This run uses the IHP SG13G2 PDK with a modified .lib file. The gates' delay, capacitance and power values were changed, so the results differ from those of the original IHP SG13G2. The other PDK files (.lef, .gds, wire RC) are unchanged.

===== src/rtl/qei_enc_pkg.sv =====
// Shared types and constants for the quadrature encoder emulator.
// Phase encoding, step direction and default parameter widths.
package qei_enc_pkg;

  localparam int unsigned CNT_W_DEF = 32;
  localparam int unsigned DIV_W_DEF = 16;
  localparam int unsigned CPR_W_DEF = 16;

  // Indexed by quadrature phase s: {A,B} = 00, 10, 11, 01 for s = 0..3.
  localparam logic [3:0][1:0] PHASE_AB = {2'b01, 2'b11, 2'b10, 2'b00};

  typedef enum logic [1:0] {
    DIR_NONE = 2'd0,
    DIR_FWD  = 2'd1,
    DIR_REV  = 2'd2
  } dir_e;

endpackage


===== src/rtl/qei_enc_prescaler.sv =====
// Edge-rate prescaler: asserts tick once every div+1 enabled cycles.
// The >= compare keeps a mid-count decrease of div from overshooting.
module qei_enc_prescaler
  import qei_enc_pkg::*;
#(
  parameter int unsigned DIV_W = DIV_W_DEF
) (
  input  logic             clk_i,
  input  logic             rst_ni,
  input  logic             enable_i,
  input  logic             clear_i,
  input  logic [DIV_W-1:0] div_i,
  output logic             tick_o
);

  logic [DIV_W-1:0] pcnt_q, pcnt_d;

  assign tick_o = enable_i && (pcnt_q >= div_i);

  always_comb begin
    pcnt_d = pcnt_q + DIV_W'(1);
    if (!enable_i || clear_i || tick_o) begin
      pcnt_d = '0;
    end
  end

  always_ff @(posedge clk_i or negedge rst_ni) begin
    if (!rst_ni) begin
      pcnt_q <= '0;
    end else begin
      pcnt_q <= pcnt_d;
    end
  end

endmodule


===== src/rtl/qei_encoder_gen.sv =====
// Quadrature encoder emulator stepping A/B/index toward a signed target position.
// Define QEI_ENC_INDEX_EN to build the angle counter and index output; otherwise qei_i is 0.
module qei_encoder_gen
  import qei_enc_pkg::*;
#(
  parameter int unsigned CNT_W = CNT_W_DEF,
  parameter int unsigned DIV_W = DIV_W_DEF,
  parameter int unsigned CPR_W = CPR_W_DEF
) (
  input  logic             sys_clk,
  input  logic             sys_rst_n,
  input  logic             enable,
  input  logic [CNT_W-1:0] target,
  input  logic [DIV_W-1:0] div,
  input  logic [CPR_W-1:0] cpr,
  input  logic             load,
  output logic             qei_a,
  output logic             qei_b,
  output logic             qei_i,
  output logic [CNT_W-1:0] position,
  output logic             busy,
  output logic             done
);

  logic tick;

  qei_enc_prescaler #(
    .DIV_W (DIV_W)
  ) u_prescaler (
    .clk_i    (sys_clk),
    .rst_ni   (sys_rst_n),
    .enable_i (enable),
    .clear_i  (load),
    .div_i    (div),
    .tick_o   (tick)
  );

  dir_e             dir;
  logic [1:0]       s_q, s_d;
  logic [CNT_W-1:0] pos_q, pos_d;
  logic             a_q, b_q, done_q, done_d;
  logic [1:0]       ab_d;

  // load suppresses stepping; target is only sampled on a tick.
  always_comb begin
    dir = DIR_NONE;
    if (tick && !load) begin
      if ($signed(pos_q) < $signed(target)) begin
        dir = DIR_FWD;
      end else if ($signed(pos_q) > $signed(target)) begin
        dir = DIR_REV;
      end
    end
  end

  always_comb begin
    s_d    = s_q;
    pos_d  = pos_q;
    done_d = 1'b0;
    unique case (dir)
      DIR_FWD: begin
        s_d    = s_q + 2'd1;
        pos_d  = pos_q + CNT_W'(1);
        done_d = (pos_d == target);
      end
      DIR_REV: begin
        s_d    = s_q - 2'd1;
        pos_d  = pos_q - CNT_W'(1);
        done_d = (pos_d == target);
      end
      default: ;
    endcase
    if (load) begin
      pos_d = target;
    end
  end

  assign ab_d = PHASE_AB[s_d];

  always_ff @(posedge sys_clk or negedge sys_rst_n) begin
    if (!sys_rst_n) begin
      s_q    <= 2'd0;
      pos_q  <= '0;
      a_q    <= 1'b0;
      b_q    <= 1'b0;
      done_q <= 1'b0;
    end else begin
      s_q    <= s_d;
      pos_q  <= pos_d;
      a_q    <= ab_d[1];
      b_q    <= ab_d[0];
      done_q <= done_d;
    end
  end

`ifdef QEI_ENC_INDEX_EN
  logic [CPR_W-1:0] angle_q, angle_d;
  logic             qei_i_q, qei_i_d;

  // Out-of-range angle (cpr shrank) snaps to 0 going forward, cpr-1 going back.
  always_comb begin
    angle_d = angle_q;
    qei_i_d = qei_i_q;
    if (dir == DIR_FWD) begin
      if (cpr == '0 || angle_q >= cpr - CPR_W'(1)) begin
        angle_d = '0;
      end else begin
        angle_d = angle_q + CPR_W'(1);
      end
    end else if (dir == DIR_REV) begin
      if (cpr == '0) begin
        angle_d = '0;
      end else if (angle_q == '0 || angle_q >= cpr) begin
        angle_d = cpr - CPR_W'(1);
      end else begin
        angle_d = angle_q - CPR_W'(1);
      end
    end
    if (dir != DIR_NONE) begin
      qei_i_d = (angle_d == '0) && (cpr != '0);
    end
  end

  always_ff @(posedge sys_clk or negedge sys_rst_n) begin
    if (!sys_rst_n) begin
      angle_q <= '0;
      qei_i_q <= 1'b0;
    end else begin
      angle_q <= angle_d;
      qei_i_q <= qei_i_d;
    end
  end

  assign qei_i = qei_i_q;
`else
  logic unused_cpr;
  assign unused_cpr = ^cpr;
  assign qei_i      = 1'b0;
`endif

  assign qei_a    = a_q;
  assign qei_b    = b_q;
  assign position = pos_q;
  assign done     = done_q;
  assign busy     = (pos_q != target);

endmodule


===== config.mk =====
export PLATFORM = ihp-sg13g2
export DESIGN_NAME = qei_encoder_gen
export DESIGN_NICKNAME = d
export VERILOG_FILES = /design/src/rtl/qei_enc_pkg.sv /design/src/rtl/qei_enc_prescaler.sv /design/src/rtl/qei_encoder_gen.sv
export SDC_FILE = /design/constraint.sdc
export NUM_CORES = 1
export LEC_CHECK = 0
export ABC_AREA = 1
export BUFFER_PORTS_ARGS = -buffer_cell sg13g2_buf_4
export CAP_MARGIN = 0
export CORE_ASPECT_RATIO = 0.75
export CORE_MARGIN = 20
export CORE_UTILIZATION = 30
export DETAILED_ROUTE_END_ITERATION = 7
export LIB_FILES = /design/modified/sg13g2_stdcell_typ_1p20V_25C.lib
export PLACE_DENSITY = 0.53
export REMOVE_ABC_BUFFERS = 1
export SLEW_MARGIN = 10
export SYNTH_ARGS = -nofsm -noshare
export SYNTH_HDL_FRONTEND = slang
export SYNTH_SLANG_ARGS = --single-unit

===== constraint.sdc =====
create_clock -name sys_clk -period 6.9 [get_ports sys_clk]
set_clock_uncertainty 0.1 [all_clocks]
set_input_delay 1.38 -clock sys_clk [delete_from_list [all_inputs] [get_ports sys_clk]]
set_output_delay 1.38 -clock sys_clk [all_outputs]
set_load 0.02 [all_outputs]

===== ihp-sg13g2_excerpts/config.mk =====
# From ihp-sg13g2/config.mk (excerpt)
# A value set with ?= is a default, which the design's own settings replace.
export DONT_USE_CELLS += \
sg13g2_lgcp_1 \
sg13g2_sighold \
sg13g2_slgcp_1 \
sg13g2_dfrbp_2
export IO_PLACER_V ?= Metal2
export IO_PLACER_H ?= Metal3
export MIN_ROUTING_LAYER    ?= Metal2
export MAX_ROUTING_LAYER    ?= Metal5

===== ihp-sg13g2_excerpts/tech.lef =====
# From ihp-sg13g2/lef/sg13g2_tech.lef (excerpt)
LAYER Metal2
  TYPE ROUTING ;
  DIRECTION VERTICAL ;
  PITCH 0.48 ;
  WIDTH 0.20 ;
END Metal2
LAYER Metal3
  TYPE ROUTING ;
  DIRECTION HORIZONTAL ;
  PITCH 0.42 ;
  WIDTH 0.20 ;
END Metal3
LAYER Metal4
  TYPE ROUTING ;
  DIRECTION VERTICAL ;
  PITCH 0.48 ;
  WIDTH 0.20 ;
END Metal4
LAYER Metal5
  TYPE ROUTING ;
  DIRECTION HORIZONTAL ;
  PITCH 0.42 ;
  WIDTH 0.20 ;
END Metal5
# From ihp-sg13g2/lef/sg13g2_stdcell.lef (excerpt)
SITE CoreSite
  CLASS CORE ;
  SIZE 0.48 BY 3.78 ;
END CoreSite

===== ihp-sg13g2_excerpts/setRC.tcl =====
# From ihp-sg13g2/setRC.tcl (excerpt)
# Resistance in kohm and capacitance in pF, per um of wire. Final timing uses extracted values instead.
set_layer_rc -layer Metal2 -resistance 2.53519E-03 -capacitance 1.69121E-04
set_layer_rc -layer Metal3 -resistance 1.54329E-03 -capacitance 1.82832E-04
set_layer_rc -layer Metal4 -resistance 6.31424E-04 -capacitance 1.66454E-04
set_layer_rc -layer Metal5 -resistance 6.84051E-04 -capacitance 8.57431E-05
set_wire_rc -signal -resistance 2.07259E-03 -capacitance 1.73072E-04
set_wire_rc -clock -resistance 2.48603E-03 -capacitance 1.44812E-04

===== ihp-sg13g2_excerpts/modified/cells.lib =====
/* modified .lib (not the original values) */
/* Excerpt of the modified library that the flow read. Cells: for some kinds of gate, the type with
   the most total area after synthesis of run 1. It also covers part of the worst setup path after
   layout of run 1. Some of that path's arcs have their delay table, with only the index points near
   the path's slews and loads. Of an arc's conditions, only those that set its delay on the path are
   kept. The other tables are samples, cut to their first index points. Everything else is left out.
   */
/* /design/modified/sg13g2_stdcell_typ_1p20V_25C.lib (modified) */
library (sg13g2_stdcell_typ_1p20V_25C) {
  delay_model : table_lookup;
  capacitive_load_unit (1,pf);
  leakage_power_unit : "1pW";
  time_unit : "1ns";
  voltage_unit : "1V";
  nom_voltage : 1.2;
  power_lut_template (POWER_7x7ds1) {
    variable_1 : input_transition_time;
    variable_2 : total_output_net_capacitance;
  }
  lu_table_template (TIMING_DELAY_7x7ds1) {
    variable_1 : input_net_transition;
    variable_2 : total_output_net_capacitance;
  }
  power_lut_template (passive_POWER_7x1ds1) {
    variable_1 : input_transition_time;
  }
  cell (sg13g2_a22oi_1) {
    area : 10.8486;
    cell_leakage_power : 173.581;
    pin (Y) {
      direction : "output";
      function : "!((A1*A2)+(B1*B2))";
      timing () {
        related_pin : "A1";
        timing_sense : negative_unate;
        timing_type : combinational;
        when : "(A2 * B1)";
        cell_rise (TIMING_DELAY_7x7ds1) {
          index_1 ("0.0186, 0.0966");
          index_2 ("0.001, 0.0234");
          values ( \
            "0.0567791, 0.194827", \
            "0.0861294, 0.229799" \
          );
        }
      }
    }
    pin (A1) {
      direction : "input";
      capacitance : 0.00270014;
      rise_capacitance : 0.0026801;
      fall_capacitance : 0.00272019;
    }
    pin (A2) {
      direction : "input";
      capacitance : 0.00269325;
      rise_capacitance : 0.00273794;
      fall_capacitance : 0.00264857;
    }
    pin (B1) {
      direction : "input";
      capacitance : 0.00264295;
      rise_capacitance : 0.00276229;
      fall_capacitance : 0.00252361;
    }
    pin (B2) {
      direction : "input";
      capacitance : 0.00262339;
      rise_capacitance : 0.00267855;
      fall_capacitance : 0.00256824;
    }
  }
  cell (sg13g2_and2_1) {
    area : 9.072;
    cell_leakage_power : 129.353;
    pin (X) {
      direction : "output";
      function : "(A*B)";
      timing () {
        related_pin : "A";
        timing_sense : positive_unate;
        timing_type : combinational;
        cell_rise (TIMING_DELAY_7x7ds1) {
          index_1 ("0.0966, 0.174");
          index_2 ("0.001, 0.0234");
          values ( \
            "0.0955326, 0.163198", \
            "0.116023, 0.184489" \
          );
        }
      }
    }
    pin (A) {
      direction : "input";
      capacitance : 0.00203405;
      rise_capacitance : 0.0020355;
      fall_capacitance : 0.00203259;
    }
    pin (B) {
      direction : "input";
      capacitance : 0.0020289;
      rise_capacitance : 0.0020716;
      fall_capacitance : 0.00198619;
    }
  }
  cell (sg13g2_buf_1) {
    area : 7.2576;
    pin (X) {
      direction : "output";
      function : "A";
      timing () {
        related_pin : "A";
        timing_sense : positive_unate;
        timing_type : combinational;
        cell_rise (TIMING_DELAY_7x7ds1) {
          index_1 ("0.0966, 0.174, 0.3294");
          index_2 ("0.0234, 0.039, 0.0648");
          values ( \
            "0.162659, 0.210234, 0.288512", \
            "0.186149, 0.233634, 0.312044", \
            "0.220947, 0.268343, 0.346399" \
          );
        }
      }
    }
    pin (A) {
      direction : "input";
      capacitance : 0.0024671;
      rise_capacitance : 0.00249908;
      fall_capacitance : 0.00243511;
    }
  }
  cell (sg13g2_buf_8) {
    area : 23.5872;
    cell_leakage_power : 588.787;
    pin (X) {
      direction : "output";
      function : "A";
    }
    pin (A) {
      direction : "input";
      capacitance : 0.0093367;
      rise_capacitance : 0.00949265;
      fall_capacitance : 0.00918076;
    }
  }
  cell (sg13g2_dfrbpq_1) {
    area : 48.9888;
    cell_leakage_power : 439.044;
    pin (Q) {
      direction : "output";
      function : "IQ";
      timing () {
        related_pin : "CLK";
        timing_sense : non_unate;
        timing_type : rising_edge;
        cell_rise (TIMING_DELAY_7x7ds1) {
          index_1 ("0.0186, 0.0966");
          index_2 ("0.001, 0.0234");
          values ( \
            "0.181322, 0.257005", \
            "0.224904, 0.301254" \
          );
        }
      }
    }
    pin (CLK) {
      direction : "input";
      capacitance : 0.00229883;
      rise_capacitance : 0.00246456;
      fall_capacitance : 0.00210549;
      internal_power () {
        rise_power (passive_POWER_7x1ds1) {
          index_1 ("0.0186, 0.0966, 0.174");
          values ( \
            "0.0108259, 0.0104473, 0.0104732" \
          );
        }
      }
    }
    pin (D) {
      direction : "input";
      capacitance : 0.00117828;
      rise_capacitance : 0.00116991;
      fall_capacitance : 0.00118667;
    }
    pin (RESET_B) {
      direction : "input";
      capacitance : 0.00422193;
      rise_capacitance : 0.00423017;
      fall_capacitance : 0.00421506;
    }
    ff (IQ,IQN) {
      clear : "RESET_B'";
      clocked_on : "CLK";
      next_state : "D";
    }
  }
  cell (sg13g2_inv_1) {
    area : 5.4432;
    cell_leakage_power : 40.322;
    pin (Y) {
      direction : "output";
      function : "!(A)";
      timing () {
        related_pin : "A";
        timing_sense : negative_unate;
        timing_type : combinational;
        cell_rise (TIMING_DELAY_7x7ds1) {
          index_1 ("0.0186, 0.0966");
          index_2 ("0.001, 0.0234");
          values ( \
            "0.0222099, 0.0916887", \
            "0.0430201, 0.137569" \
          );
        }
      }
      internal_power () {
        related_pin : "A";
        rise_power (POWER_7x7ds1) {
          index_1 ("0.0186, 0.0966, 0.174");
          index_2 ("0.001, 0.0234, 0.039");
          values ( \
            "0.00236866, 0.00304595, 0.00303663", \
            "0.00236796, 0.00266893, 0.00278852", \
            "0.00265418, 0.00258203, 0.00265428" \
          );
        }
      }
    }
    pin (A) {
      direction : "input";
      capacitance : 0.00324022;
      rise_capacitance : 0.0032987;
      fall_capacitance : 0.00318175;
    }
  }
  cell (sg13g2_nand2_1) {
    area : 7.2576;
    cell_leakage_power : 107.244;
    pin (Y) {
      direction : "output";
      function : "!(A*B)";
    }
    pin (A) {
      direction : "input";
      capacitance : 0.00265506;
      rise_capacitance : 0.00269343;
      fall_capacitance : 0.00261668;
    }
    pin (B) {
      direction : "input";
      capacitance : 0.00273987;
      rise_capacitance : 0.00284835;
      fall_capacitance : 0.00263138;
    }
  }
  cell (sg13g2_nand2_2) {
    area : 10.8864;
    pin (Y) {
      direction : "output";
      function : "!(A*B)";
      timing () {
        related_pin : "B";
        timing_sense : negative_unate;
        timing_type : combinational;
        cell_fall (TIMING_DELAY_7x7ds1) {
          index_1 ("0.0186, 0.0966");
          index_2 ("0.001, 0.0468, 0.078");
          values ( \
            "0.029515, 0.117203, 0.175716", \
            "0.0504728, 0.149735, 0.208878" \
          );
        }
      }
    }
    pin (A) {
      direction : "input";
      capacitance : 0.00514429;
      rise_capacitance : 0.00522948;
      fall_capacitance : 0.00505911;
    }
    pin (B) {
      direction : "input";
      capacitance : 0.00525608;
      rise_capacitance : 0.00547613;
      fall_capacitance : 0.00503603;
    }
  }
  cell (sg13g2_nor2_1) {
    area : 7.2576;
    cell_leakage_power : 110.288;
    pin (Y) {
      direction : "output";
      function : "!(A+B)";
      timing () {
        related_pin : "B";
        timing_sense : negative_unate;
        timing_type : combinational;
        cell_rise (TIMING_DELAY_7x7ds1) {
          index_1 ("0.0186, 0.0966, 0.174, 0.3294");
          index_2 ("0.001, 0.0234, 0.039");
          values ( \
            "0.0230384, 0.109125, 0.167685", \
            "0.0379069, 0.132072, 0.190698", \
            "0.0459382, 0.153692, 0.213154", \
            "0.0568988, 0.191663, 0.257273" \
          );
        }
      }
      internal_power () {
        related_pin : "B";
        rise_power (POWER_7x7ds1) {
          index_1 ("0.0186, 0.0966");
          index_2 ("0.001, 0.0234, 0.039");
          values ( \
            "0.00231879, 0.0027525, 0.0027551", \
            "0.0022322, 0.00248956, 0.00252643" \
          );
        }
      }
    }
    pin (A) {
      direction : "input";
      capacitance : 0.00249336;
      rise_capacitance : 0.00246999;
      fall_capacitance : 0.00251673;
    }
    pin (B) {
      direction : "input";
      capacitance : 0.00239363;
      rise_capacitance : 0.00245407;
      fall_capacitance : 0.00233318;
    }
  }
  cell (sg13g2_o21ai_1) {
    area : 9.072;
    cell_leakage_power : 117.775;
    pin (Y) {
      direction : "output";
      function : "!((A1+A2)*B1)";
      timing () {
        related_pin : "A1";
        timing_sense : negative_unate;
        timing_type : combinational;
        cell_rise (TIMING_DELAY_7x7ds1) {
          index_1 ("0.0186, 0.0966, 0.174");
          index_2 ("0.001, 0.0234");
          values ( \
            "0.0541416, 0.181138", \
            "0.0772321, 0.207386", \
            "0.092246, 0.22985" \
          );
        }
      }
    }
    pin (A1) {
      direction : "input";
      capacitance : 0.00377614;
      rise_capacitance : 0.00387988;
      fall_capacitance : 0.00367239;
    }
    pin (A2) {
      direction : "input";
      capacitance : 0.00374147;
      rise_capacitance : 0.00395084;
      fall_capacitance : 0.0035321;
    }
    pin (B1) {
      direction : "input";
      capacitance : 0.00359479;
      rise_capacitance : 0.00369557;
      fall_capacitance : 0.003494;
    }
  }
  cell (sg13g2_or2_1) {
    area : 9.072;
    cell_leakage_power : 73.5328;
    pin (X) {
      direction : "output";
      function : "(A+B)";
      timing () {
        related_pin : "A";
        timing_sense : positive_unate;
        timing_type : combinational;
        cell_rise (TIMING_DELAY_7x7ds1) {
          index_1 ("0.0186, 0.0966");
          index_2 ("0.001, 0.0234, 0.039");
          values ( \
            "0.0631307, 0.137022, 0.185667", \
            "0.104754, 0.179231, 0.227936" \
          );
        }
      }
    }
    pin (A) {
      direction : "input";
      capacitance : 0.0021725;
      rise_capacitance : 0.00216418;
      fall_capacitance : 0.00218081;
    }
    pin (B) {
      direction : "input";
      capacitance : 0.00202147;
      rise_capacitance : 0.00206708;
      fall_capacitance : 0.00197584;
    }
  }
  cell (sg13g2_tielo) {
    area : 7.2576;
    cell_leakage_power : 52.0632;
    pin (L_LO) {
      direction : "output";
      function : "0";
    }
  }
  cell (sg13g2_xnor2_1) {
    area : 14.5152;
    cell_leakage_power : 153.866;
    pin (Y) {
      direction : "output";
      function : "!(A^B)";
    }
    pin (A) {
      direction : "input";
      capacitance : 0.00584666;
      rise_capacitance : 0.00588118;
      fall_capacitance : 0.00581214;
    }
    pin (B) {
      direction : "input";
      capacitance : 0.00529184;
      rise_capacitance : 0.00531399;
      fall_capacitance : 0.00526969;
    }
  }
  cell (sg13g2_xor2_1) {
    area : 14.5152;
    pin (X) {
      direction : "output";
      function : "(A^B)";
      timing () {
        related_pin : "B";
        timing_sense : positive_unate;
        timing_type : combinational;
        when : "!A";
        cell_fall (TIMING_DELAY_7x7ds1) {
          index_1 ("0.0186, 0.0966, 0.174");
          index_2 ("0.001, 0.0234, 0.039");
          values ( \
            "0.0591041, 0.103569, 0.129259", \
            "0.0818899, 0.12741, 0.153319", \
            "0.0974061, 0.144071, 0.170291" \
          );
        }
      }
    }
    pin (A) {
      direction : "input";
      capacitance : 0.00597508;
      rise_capacitance : 0.0060462;
      fall_capacitance : 0.00590396;
    }
    pin (B) {
      direction : "input";
      capacitance : 0.00534103;
      rise_capacitance : 0.00542544;
      fall_capacitance : 0.00525663;
    }
  }
}

# results with the modified .lib
Word level (Yosys, flattened, before mapping)
Cells that the tools add are included.

cells by class
  divide/modulo/power cells = 0
  muxes and demuxes = 10
  bitwise logic cells = 0
  add/sub/neg operators = 5
  $mul = 0
  order comparisons = 4
  reduce and logical (&&, ||, !) cells = 7
  shift-type cells = 0
  equal/unequal tests = 5

operator list
  kind                                                                    count
  32-bit equality test                                                    2
  32-bit case mux with 2 select lines                                     1
  32-bit by 1-bit adder with 32-bit output (second input constant)        1
  32-bit greater-than comparator                                          1
  32-bit < comparator                                                     1
  32-bit 2-to-1 mux                                                       1
  32-bit != test                                                          1
  32-bit by 1-bit subtractor with 32-bit output (second input constant)   1
  16-bit by 1-bit adder with 16-bit output (second input constant)        1
  16-bit >= comparator                                                    1
  16-bit 2-to-1 mux                                                       1
  2-bit 2-to-1 mux                                                        4
  2-bit binary-select mux with 2-bit select                               1
  2-bit case mux with 2 select lines                                      1
  2-bit by 3-bit < comparator with 1-bit output (second input constant)   1
  3-bit nonzero test                                                      1
  2-bit by 1-bit adder with 2-bit output (second input constant)          1
  2-bit by 1-bit equality test with 1-bit output (second input constant)  1
  2-bit equality test (second input constant)                             1
  1-bit logical AND                                                       2
  1-bit logical NOT                                                       2
  1-bit logical OR                                                        2
  1-bit case mux with 2 select lines                                      1
  2-bit by 1-bit subtractor with 2-bit output (second input constant)     1

storage, ports and cells
  bits in latches = 0
  bits in read-only memories = 0
  bits in writable memories = 0
  bits of input ports = 68
  memories kept = 0
  output and inout port bits = 37
  logic and storage cells = 37
  bits in registers = 53

Longest topological paths before layout
Gate-level depths: netlist of run 1.

  word-level depth = 8
  depth in mapped cells = 47
  depth with buffers taken out = 47

By module
From an unflattened synthesis of run 1, not the netlist that was laid out.

second synthesis, totals
  cells, all modules = 866
  area total of the unflattened synthesis = 9906.9 sq um

modules (own cells, without submodules)
  module             sequential area each (sq um)  cells each  times used  area each (sq um)
  qei_encoder_gen    1763.6                        723         1           8027.4
  qei_enc_prescaler  783.8                         143         1           1879.5

Worst setup path after synthesis of run 1
Ideal clock, no wire load.

  kind = input to output
  start = input port target[22]
  end = output port busy
  buffers on the path = 0
  data required time = 5.420 ns
  stages = 8
  data arrival time = 1.891 ns
  setup slack = 3.529 ns
  cell sequence = inv_1 -> a22oi_1 -> and2_1 -> nand4_1 -> nor2_1 -> nand2_2 -> nor2_2 -> inv_1

between the ends
  cells in the longest elaborated chain, start to end = 1

RTL lines
  what                RTL line                RTL
  start: declaration  qei_encoder_gen.sv:13   input logic [CNT_W-1:0] target,
  32-bit != test      qei_encoder_gen.sv:145  assign busy = (pos_q != target);
  end: declaration    qei_encoder_gen.sv:21   output logic busy,

No other way between the ends.

Worst setup path in the final report of run 1
  start = input port target[22]
  end = register done_q (netlist: done)

between the ends
  cells in the longest elaborated chain, start to end = 6
  elaborated cells on any way between the ends = 10
  those cells by class = order compare: 2; eq/ne: 4; mux: 4

RTL lines
  what                                                                                   RTL line               RTL
  32-bit greater-than comparator                                                         qei_encoder_gen.sv:50  end else if ($signed(pos_q) > $signed(target)) begin
  2-bit 2-to-1 mux                                                                       qei_encoder_gen.sv:50
  2-bit 2-to-1 mux                                                                       qei_encoder_gen.sv:48  if ($signed(pos_q) < $signed(target)) begin
  2-bit 2-to-1 mux                                                                       qei_encoder_gen.sv:47  if (tick && !load) begin
  2-bit equality test or 2-bit by 1-bit equality test with 1-bit output (tied branches)  qei_encoder_gen.sv:60  unique case (dir)
  1-bit case mux with 2 select lines *                                                   qei_encoder_gen.sv:60
  via done_d                                                                             qei_encoder_gen.sv:41  logic a_q, b_q, done_q, done_d;
  end signal: assignment                                                                 qei_encoder_gen.sv:92  done_q <= done_d;
  end: declaration                                                                       qei_encoder_gen.sv:41

The timed path passes the listed nets; every way through them passes the cells marked *.
A chain may end at the register's enable or synchronous reset.

Cells and area after synthesis of run 1, for the excerpt's cell types
cells by type
  cell type         count  area of all instances (sq um)
  dfrbpq_1          52     2547.4
  nor2_1            172    1248.3
  inv_1             146    794.7
  xnor2_1           53     769.3
  o21ai_1           67     607.8
  a22oi_1           46     499.0
  nand2_1           64     464.5
  xor2_1            15     217.7
  buf_8             5      117.9
  buf_1             13     94.3
  nand2_2           2      21.8
  and2_1            1      9.1
  or2_1             1      9.1
  tielo             1      7.3
  other types (18)  228    2422.2
  all cells         866    9830.5

Cell delays on the worst setup path of the routed design of run 1
Extracted parasitics: loads include the wires, and delays are computed at the effective capacitance, not at the whole load.

start of the path
  kind = input to register
  arrival at the input port = 1.3800 ns

arc by arc
  cell type      pins    edges       input wire delay (ns)  input slew (ns)  fanout  output load (pF)  cell delay (ns)  output arrival (ns)
  buf_4          A->X    rise->rise  0.0001                 0.0002           5       0.0227            0.0855           1.4656
  inv_1          A->Y    rise->fall  0.0005                 0.0411           2       0.0078            0.0471           1.5132
  a22oi_1        A1->Y   fall->rise  0.0000                 0.0358           2       0.0078            0.1054           1.6186
  and2_1         A->X    rise->rise  0.0000                 0.1175           2       0.0123            0.1352           1.7538
  nand4_1        A->Y    rise->fall  0.0002                 0.0609           2       0.0092            0.1214           1.8754
  nor2_1         B->Y    fall->rise  0.0001                 0.1198           1       0.0111            0.0846           1.9601
  nand2_2        B->Y    rise->fall  0.0002                 0.0777           2       0.0088            0.0618           2.0222
  inv_1          A->Y    fall->rise  0.0000                 0.0474           1       0.0028            0.0364           2.0586
  nor2b_2        B_N->Y  rise->rise  0.0000                 0.0273           1       0.0062            0.0638           2.1224
  nor2b_2        A->Y    rise->fall  0.0000                 0.0282           3       0.0148            0.0262           2.1486
  nor3_2         C->Y    fall->rise  0.0001                 0.0255           6       0.0354            0.1324           2.2810
  buf_1          A->X    rise->rise  0.0002                 0.1608           6       0.0350            0.2170           2.4982
  (+4 left out)  --      --          --                     --               --      --                --               --
  nor4_1         C->Y    fall->rise  0.0001                 0.0878           1       0.0057            0.1141           3.3318
  nor2b_2        A->Y    rise->fall  0.0000                 0.1019           3       0.0214            0.0505           3.3823
  xor2_1         B->X    fall->fall  0.0002                 0.0363           2       0.0085            0.0792           3.4617
  nor2_1         B->Y    fall->rise  0.0001                 0.0596           1       0.0035            0.0410           3.5027
  nor2_1         B->Y    rise->fall  0.0000                 0.0351           1       0.0029            0.0203           3.5231
  nor3_1         A->Y    fall->rise  0.0000                 0.0142           1       0.0082            0.0907           3.6138
  nand3_1        A->Y    rise->fall  0.0002                 0.0900           1       0.0154            0.1417           3.7556
  nor4_1         D->Y    fall->rise  0.0004                 0.1332           1       0.0038            0.0901           3.8461
  nand2_1        A->Y    rise->fall  0.0000                 0.0884           1       0.0108            0.0869           3.9331
  nor3_2         C->Y    fall->rise  0.0002                 0.0711           1       0.0033            0.0470           3.9803
  nand2_1        A->Y    rise->fall  0.0000                 0.0423           1       0.0080            0.0601           4.0404
  nor4_2         D->Y    fall->rise  0.0001                 0.0520           1       0.0014            0.0487           4.0893

end of the path
  data arrival time = 4.0893 ns
  data required time = 6.8616 ns
  setup slack = 2.7723 ns

# results with the modified .lib
==> reports/results.md, run 1 <==
• relative slew slack: 89.6%
• required time of the critical path: 6.86 ns
• number of distinct library cells after synthesis: 32
• final critical delay including setup and external delays: 4.13 ns
• XOR/XNOR share of the synthesized area: 10.0%
• floorplan die height: 197 um
• gpl congestion: 0.510
• root buffer cell: sg13g2_buf_8
• MaxCap Viol Count: 0
• final sum of negative setup slack: 0 ns
• outcome: finished clean
• number of DRC markers in iteration 0: 132
• Yosys reg bits: 52
• GR Util All Layers: 6.05%
• final setup fails: 0
• sum of internal, switching and leakage power: 836 uW
• Overflow after GRT: 0
• vias per cell: 5.52
• post-synthesis simple-gate area fraction: 38.7%
• arrival time at the worst endpoint: 4.09 ns
• setup repair after global routing missed its margin: no
• worst min-delay path category: reg2reg
• # hold bufs at CTS: 0
• clock transition at the registers of the reported paths: 0.04 ns
• pins over their fanout limit: 0
• most common library cell in the layout ignoring fill and taps: sg13g2_nor2_1
• synthesized instance count: 866
• placed cell areas: 11000 um^2
• combinational family with the most area after synthesis: simple AND/OR/NAND/NOR gates
• number of placed I/O pins: 105
• final standard cell area without fillers: 11200 um^2
• Hold Violations, Final: 0
• detailed-placement wirelength estimate: 18700 um
• Final Slew Violations: 0
• share of the synthesized area in compound gates (AO/OA/AOI/OAI): 13.1%
• number of optimization iterations in the first detailed-route pass: 4
• type of the worst setup path: in2reg
• routed wire length: 22200 um
• fill cell count: 2197
• vias after detailed routing: 5340
• nets@finish: 1034
• VDD IR-drop max: 2000 uV
• setup slack at placement: 2.53 ns
• effective utilization at floorplan: 31.1%
• slack of the worst reg-to-reg path: 3.70 ns
• Num Clock Sinks: 52
• CTS Buf Count: 9
• num tapcells: 0
• Std-Cell Rows: 40
• count of yosys warnings during synthesis: 1
• number of cells upsized or downsized after cts: 0
• via count of the first global-routing pass: 5740
• total inserted antenna cells: 0
• horizontal die dimension: 249 um
• CTS tree: built
• relative area change from synthesis to final layout: 14.1%
• Worst setup EP type: flip-flop
• residual antenna-violating net count after detailed routing: 0
• flip-flop cell with the highest count after synthesis: sg13g2_dfrbpq_1
• buffer count from post-CTS setup fixing: 0
• most used cells in the layout excluding fill and tap cells: sg13g2_nor2_1 (172), sg13g2_inv_1 (146), sg13g2_buf_4 (87)
• post-synthesis mux area share: 0%
• number of design rule violations left after detail routing: 0
• combined flip-flop and latch cell area: 2550 um^2
• fraction of layout cells with a size suffix above 1: 17.4%
• clock insertion delay at the later pin of the skew report: 0.20 ns
• placeable core region: 31600 um^2
• Avg Synthesized Cell Area: 11.4 um^2
• CTS Buffer Depth: 2
• worst slew pin tran: 0.262 ns
• fmax: 242 MHz
• number of buffers added on ports: 87
• antenna violations before repair: 0
• area occupied by multi-input gates: 6080 um^2
• launching element type of the critical path: input port
• drt wl/cell: 22.9 um
• period utilisation layout: 59.8%
• largest driver fanout on the critical path: 8
• sequential element share of the synthesized area: 25.9%
• Synth Cell Area: 9830 um^2
• largest net degree at the start of global routing: 9
• Total Die Area: 49000 um^2
• global-route wire length before repair: 34800 um
• PwrDens: 74.6 nW/um^2
• leakage: 1190 nW
• min setup slack post-route: 2.77 ns
• H-tree level count: 3
synth_stat cells, types with 5 or more instances:
library cell     count  share of area [%]
sg13g2_buf_1        13               0.96
sg13g2_a22oi_1      46                5.1
sg13g2_nand3_1       5               0.46
sg13g2_a21oi_1      18                1.7
sg13g2_nor3_1       62                5.7
sg13g2_nor2b_1      45                4.2
sg13g2_xnor2_1      53                7.8
sg13g2_buf_2         9               0.83
sg13g2_nor2b_2      23                3.0
sg13g2_inv_1       146                8.1
sg13g2_nor3_2       13                2.2
sg13g2_buf_8         5                1.2
sg13g2_nor4_2        5                1.1
sg13g2_nand2_1      64                4.7
sg13g2_dfrbpq_1     52                 26
sg13g2_nand2b_1      6               0.55
sg13g2_nor4_1        6               0.66
sg13g2_xor2_1       15                2.2
sg13g2_nor2_2       23                2.5
sg13g2_o21ai_1      67                6.2
sg13g2_nor2_1      172                 13
critical path: stages:
cell	delay, ns
sg13g2_buf_4	0.09
sg13g2_inv_1	0.05
sg13g2_a22oi_1	0.11
sg13g2_and2_1	0.14
sg13g2_nand4_1	0.12
sg13g2_nor2_1	0.08
sg13g2_nand2_2	0.06
sg13g2_inv_1	0.04
sg13g2_nor2b_2	0.06
sg13g2_nor2b_2	0.03
sg13g2_nor3_2	0.13
sg13g2_buf_1	0.22
sg13g2_buf_1	0.22
sg13g2_buf_1	0.24
sg13g2_xnor2_1	0.15
sg13g2_nand2_1	0.11
sg13g2_nor4_1	0.11
sg13g2_nor2b_2	0.05
sg13g2_xor2_1	0.08
sg13g2_nor2_1	0.04
sg13g2_nor2_1	0.02
sg13g2_nor3_1	0.09
sg13g2_nand3_1	0.14
sg13g2_nor4_1	0.09
sg13g2_nand2_1	0.09
sg13g2_nor3_2	0.05
sg13g2_nand2_1	0.06
sg13g2_nor4_2	0.05
state kept, by name, summed over array words and instances, names as in the netlist:
register            count
qei_b                   1
position               32
u_prescaler.pcnt_q     16
s_q                     1
qei_a                   1
done                    1
metal layers:
| layer | routed length (um) | share of wire, % | global-route usage (%) | vias up |
|---|---|---|---|---|
| Metal5 | 0 | 0 | 0 | - |
| Metal4 | 140 | 0.63 | 0 | 0 |
| Metal3 | 11700 | 53 | 11.9 | 32 |
| Metal2 | 10300 | 46 | 12.3 | 2321 |
| Metal1 | - | - | - | 2987 |
cells by family after synthesis:
family	count (synthesis)
other cells	1
flops	52
compound gates	132
buf+inv	180
simple gates	433
xor+xnor	68
report_power, final:
group | internal [mW] | total, mW | switching [mW]
combinational | 0.0989 | 0.192 | 0.0926
sequential | 0.417 | 0.437 | 0.0201
clock | 0.126 | 0.208 | 0.0806
per-stage QoR:
stage / utilization, % / hold WS, ns / cells
5_1_grt: 35.5 / 0.213 / 968
4_1_cts: 35.5 / 0.207 / 968
2_1_floorplan: - / 0.170 / 838
6_report: 35.5 / 0.199 / 968
3_5_place_dp: 34.8 / 0.193 / 955
3_3_place_gp: 34.8 / 0.193 / 955
final timing paths:
kind / from / end / depth (start not counted)
setup / recovery: target[22] / done / 28
hold / removal: u_prescaler.pcnt_q[0] / u_prescaler.pcnt_q[0] / 1
setup reg to reg: position[22] / done / 27
hold reg to reg: u_prescaler.pcnt_q[0] / u_prescaler.pcnt_q[0] / 1
max in group asynchronous: sys_rst_n / position[8] / 4
min in group asynchronous: sys_rst_n / u_prescaler.pcnt_q[15] / 1
cell type report:
class	count	area share, %
inverter	152	7.64
clock buffer	13	2.15
timing repair buffer	117	13.2
sequential	52	22.7
multi-input combinational	633	54.2
tie	1	0.0647
Power figures use the tool's default switching activity.
==> run 2, diff against run 1 <==
==> constraint.sdc (replaced) <==
create_clock -name sys_clk -period 4 [get_ports sys_clk]
set_clock_uncertainty 0.1 [all_clocks]
set_input_delay 0.8 -clock sys_clk [delete_from_list [all_inputs] [get_ports sys_clk]]
set_output_delay 0.8 -clock sys_clk [all_outputs]
set_load 0.02 [all_outputs]
# results with the modified .lib
==> run 2 against run 1 <==
  * Clock power increased by 73%
  * Global-route usage is 0.073 points higher
  * Total power up 73%
  * Via count is 0.43% higher
  * Wire length up 0.75%
  * Largest cell class unchanged
  * Largest power group unchanged
  * Highest routed layer unchanged
==> reports/results.md, run 2 (same netlist as run 1, synthesis figures left out) <==
• final setup fails: 0
• maximum cell stage delay along the critical path: 0.24 ns
• clock insertion delay at the later pin of the skew report: 0.21 ns
• H-tree level count: 3
• num tapcells: 0
• residual antenna-violating net count after detailed routing: 0
• Std-Cell Rows: 40
• buffer count from post-CTS setup fixing: 0
• clock transition at the registers of the reported paths: 0.04 ns
• number of design rule violations left after detail routing: 0
• # hold bufs at CTS: 0
• MaxCap Viol Count: 0
• placeable core region: 31600 um^2
• cell occurring most often along the worst timing path: sg13g2_nor2_1
• CTS tree: built
• required time of the critical path: 3.97 ns
• Final Slew Violations: 0
• final sum of negative setup slack: 0 ns
• number of optimization iterations in the first detailed-route pass: 4
• via count of the first global-routing pass: 5689
• type of the worst setup path: in2reg
• leakage: 1180 nW
• most used cells in the layout excluding fill and tap cells: sg13g2_nor2_1 (172), sg13g2_inv_1 (146), sg13g2_buf_4 (87)
• routed wire length: 22300 um
• worst-path cell with the longest stage delay: sg13g2_buf_1
• detailed-placement wirelength estimate: 18900 um
• total inserted antenna cells: 0
• global-route wire length before repair: 34900 um
• Total Die Area: 49000 um^2
• CTS Buffer Depth: 2
• min setup slack post-route: 0.729 ns
• worst min-delay path category: reg2reg
• arrival time at the worst endpoint: 3.24 ns
• number of placed I/O pins: 105
• period utilisation layout: 81.8%
• most common library cell in the layout ignoring fill and taps: sg13g2_nor2_1
• root buffer cell: sg13g2_buf_8
• fill cell count: 2215
• outcome: finished clean
• gpl congestion: 0.509
• VDD IR-drop max: 1800 uV
• floorplan die height: 197 um
• relative area change from synthesis to final layout: 14.3%
• vias per cell: 5.52
• CTS Buf Count: 9
• number of cells upsized or downsized after cts: 0
• final critical delay including setup and external delays: 3.27 ns
• relative slew slack: 88.4%
• fmax: 306 MHz
• GR Util All Layers: 6.13%
• pins over their fanout limit: 0
• Hold Slack: 0.201 ns
• flip-flop count of the largest register after layout: 32
• Num Clock Sinks: 52
• launching element type of the critical path: input port
• setup repair after global routing missed its margin: no
• largest net degree at the start of global routing: 9
• number of DRC markers in iteration 0: 126
• Hold Violations, Final: 0
• setup slack at placement: 0.467 ns
• effective utilization at floorplan: 31.1%
• Worst setup EP type: flip-flop
• nets@finish: 1037
• horizontal die dimension: 249 um
• drt wl/cell: 23.0 um
• Overflow after GRT: 0
• antenna violations before repair: 0
• vias after detailed routing: 5363
• PwrDens: 129 nW/um^2
• number of buffers added on ports: 87
• fraction of layout cells with a size suffix above 1: 17.4%
• largest driver fanout on the critical path: 8
• worst slew pin tran: 0.290 ns
run 2: cell types whose count changed in the layout (fill, tap and decap cells not counted):
cell / before / now
sg13g2_buf_2: 0 / 1
sg13g2_buf_1: 34 / 36
run 2: worst max-delay path: cells and delay by family:
kind / cells / cell delay, ns
buffers and inverters: 8 / 0.98
xor gates and xnor gates: 1 / 0.10
and+or+nand+nor: 18 / 1.17
AOI/OAI and AO/OA: 2 / 0.18
run 2: power by group:
group	internal [mW]	switching [mW]
clock	0.217	0.142
combinational	0.171	0.161
sequential	0.719	0.0354
run 2: area by class of cell:
| type | instances | area [um^2] | area share (%) |
|---|---|---|---|
| multi-input cells | 633 | 6080 | 54.1 |
| tie cells | 1 | 7.26 | 0.0646 |
| repair buffers | 120 | 1500 | 13.4 |
| flip-flops and latches | 52 | 2550 | 22.7 |
| clock buffers | 13 | 241 | 2.15 |
| inverters | 152 | 856 | 7.62 |
run 2: through the flow:
stage / instances / total power, mW / cell area [um^2] / util (%)
after floorplan: 838 / 0.949 / 9490 / -
after global placement: 958 / 1.09 / 11000 / 34.8
after detailed placement: 958 / 1.10 / 11000 / 34.8
after CTS: 971 / 1.46 / 11200 / 35.6
after global routing: 971 / 1.52 / 11200 / 35.6
final: 971 / 1.45 / 11200 / 35.6
run 2: worst paths after layout:
kind | startpoint | to | slack (ns) | cells past startpoint
min in group asynchronous | sys_rst_n | s_q[0] | 0.73 | 1
min | u_prescaler.pcnt_q[4] | u_prescaler.pcnt_q[4] | 0.20 | 2
max | target[22] | done | 0.73 | 29
max in group asynchronous | sys_rst_n | u_prescaler.pcnt_q[6] | 2.33 | 4
max reg2reg | position[21] | done | 1.06 | 28
min reg2reg | u_prescaler.pcnt_q[4] | u_prescaler.pcnt_q[4] | 0.20 | 2
run 2: layer usage:
layer   routed length (um)  track usage [%]
Metal5                   0                0
Metal4                 126                0
Metal3               11900             12.1
Metal2               10400             12.4
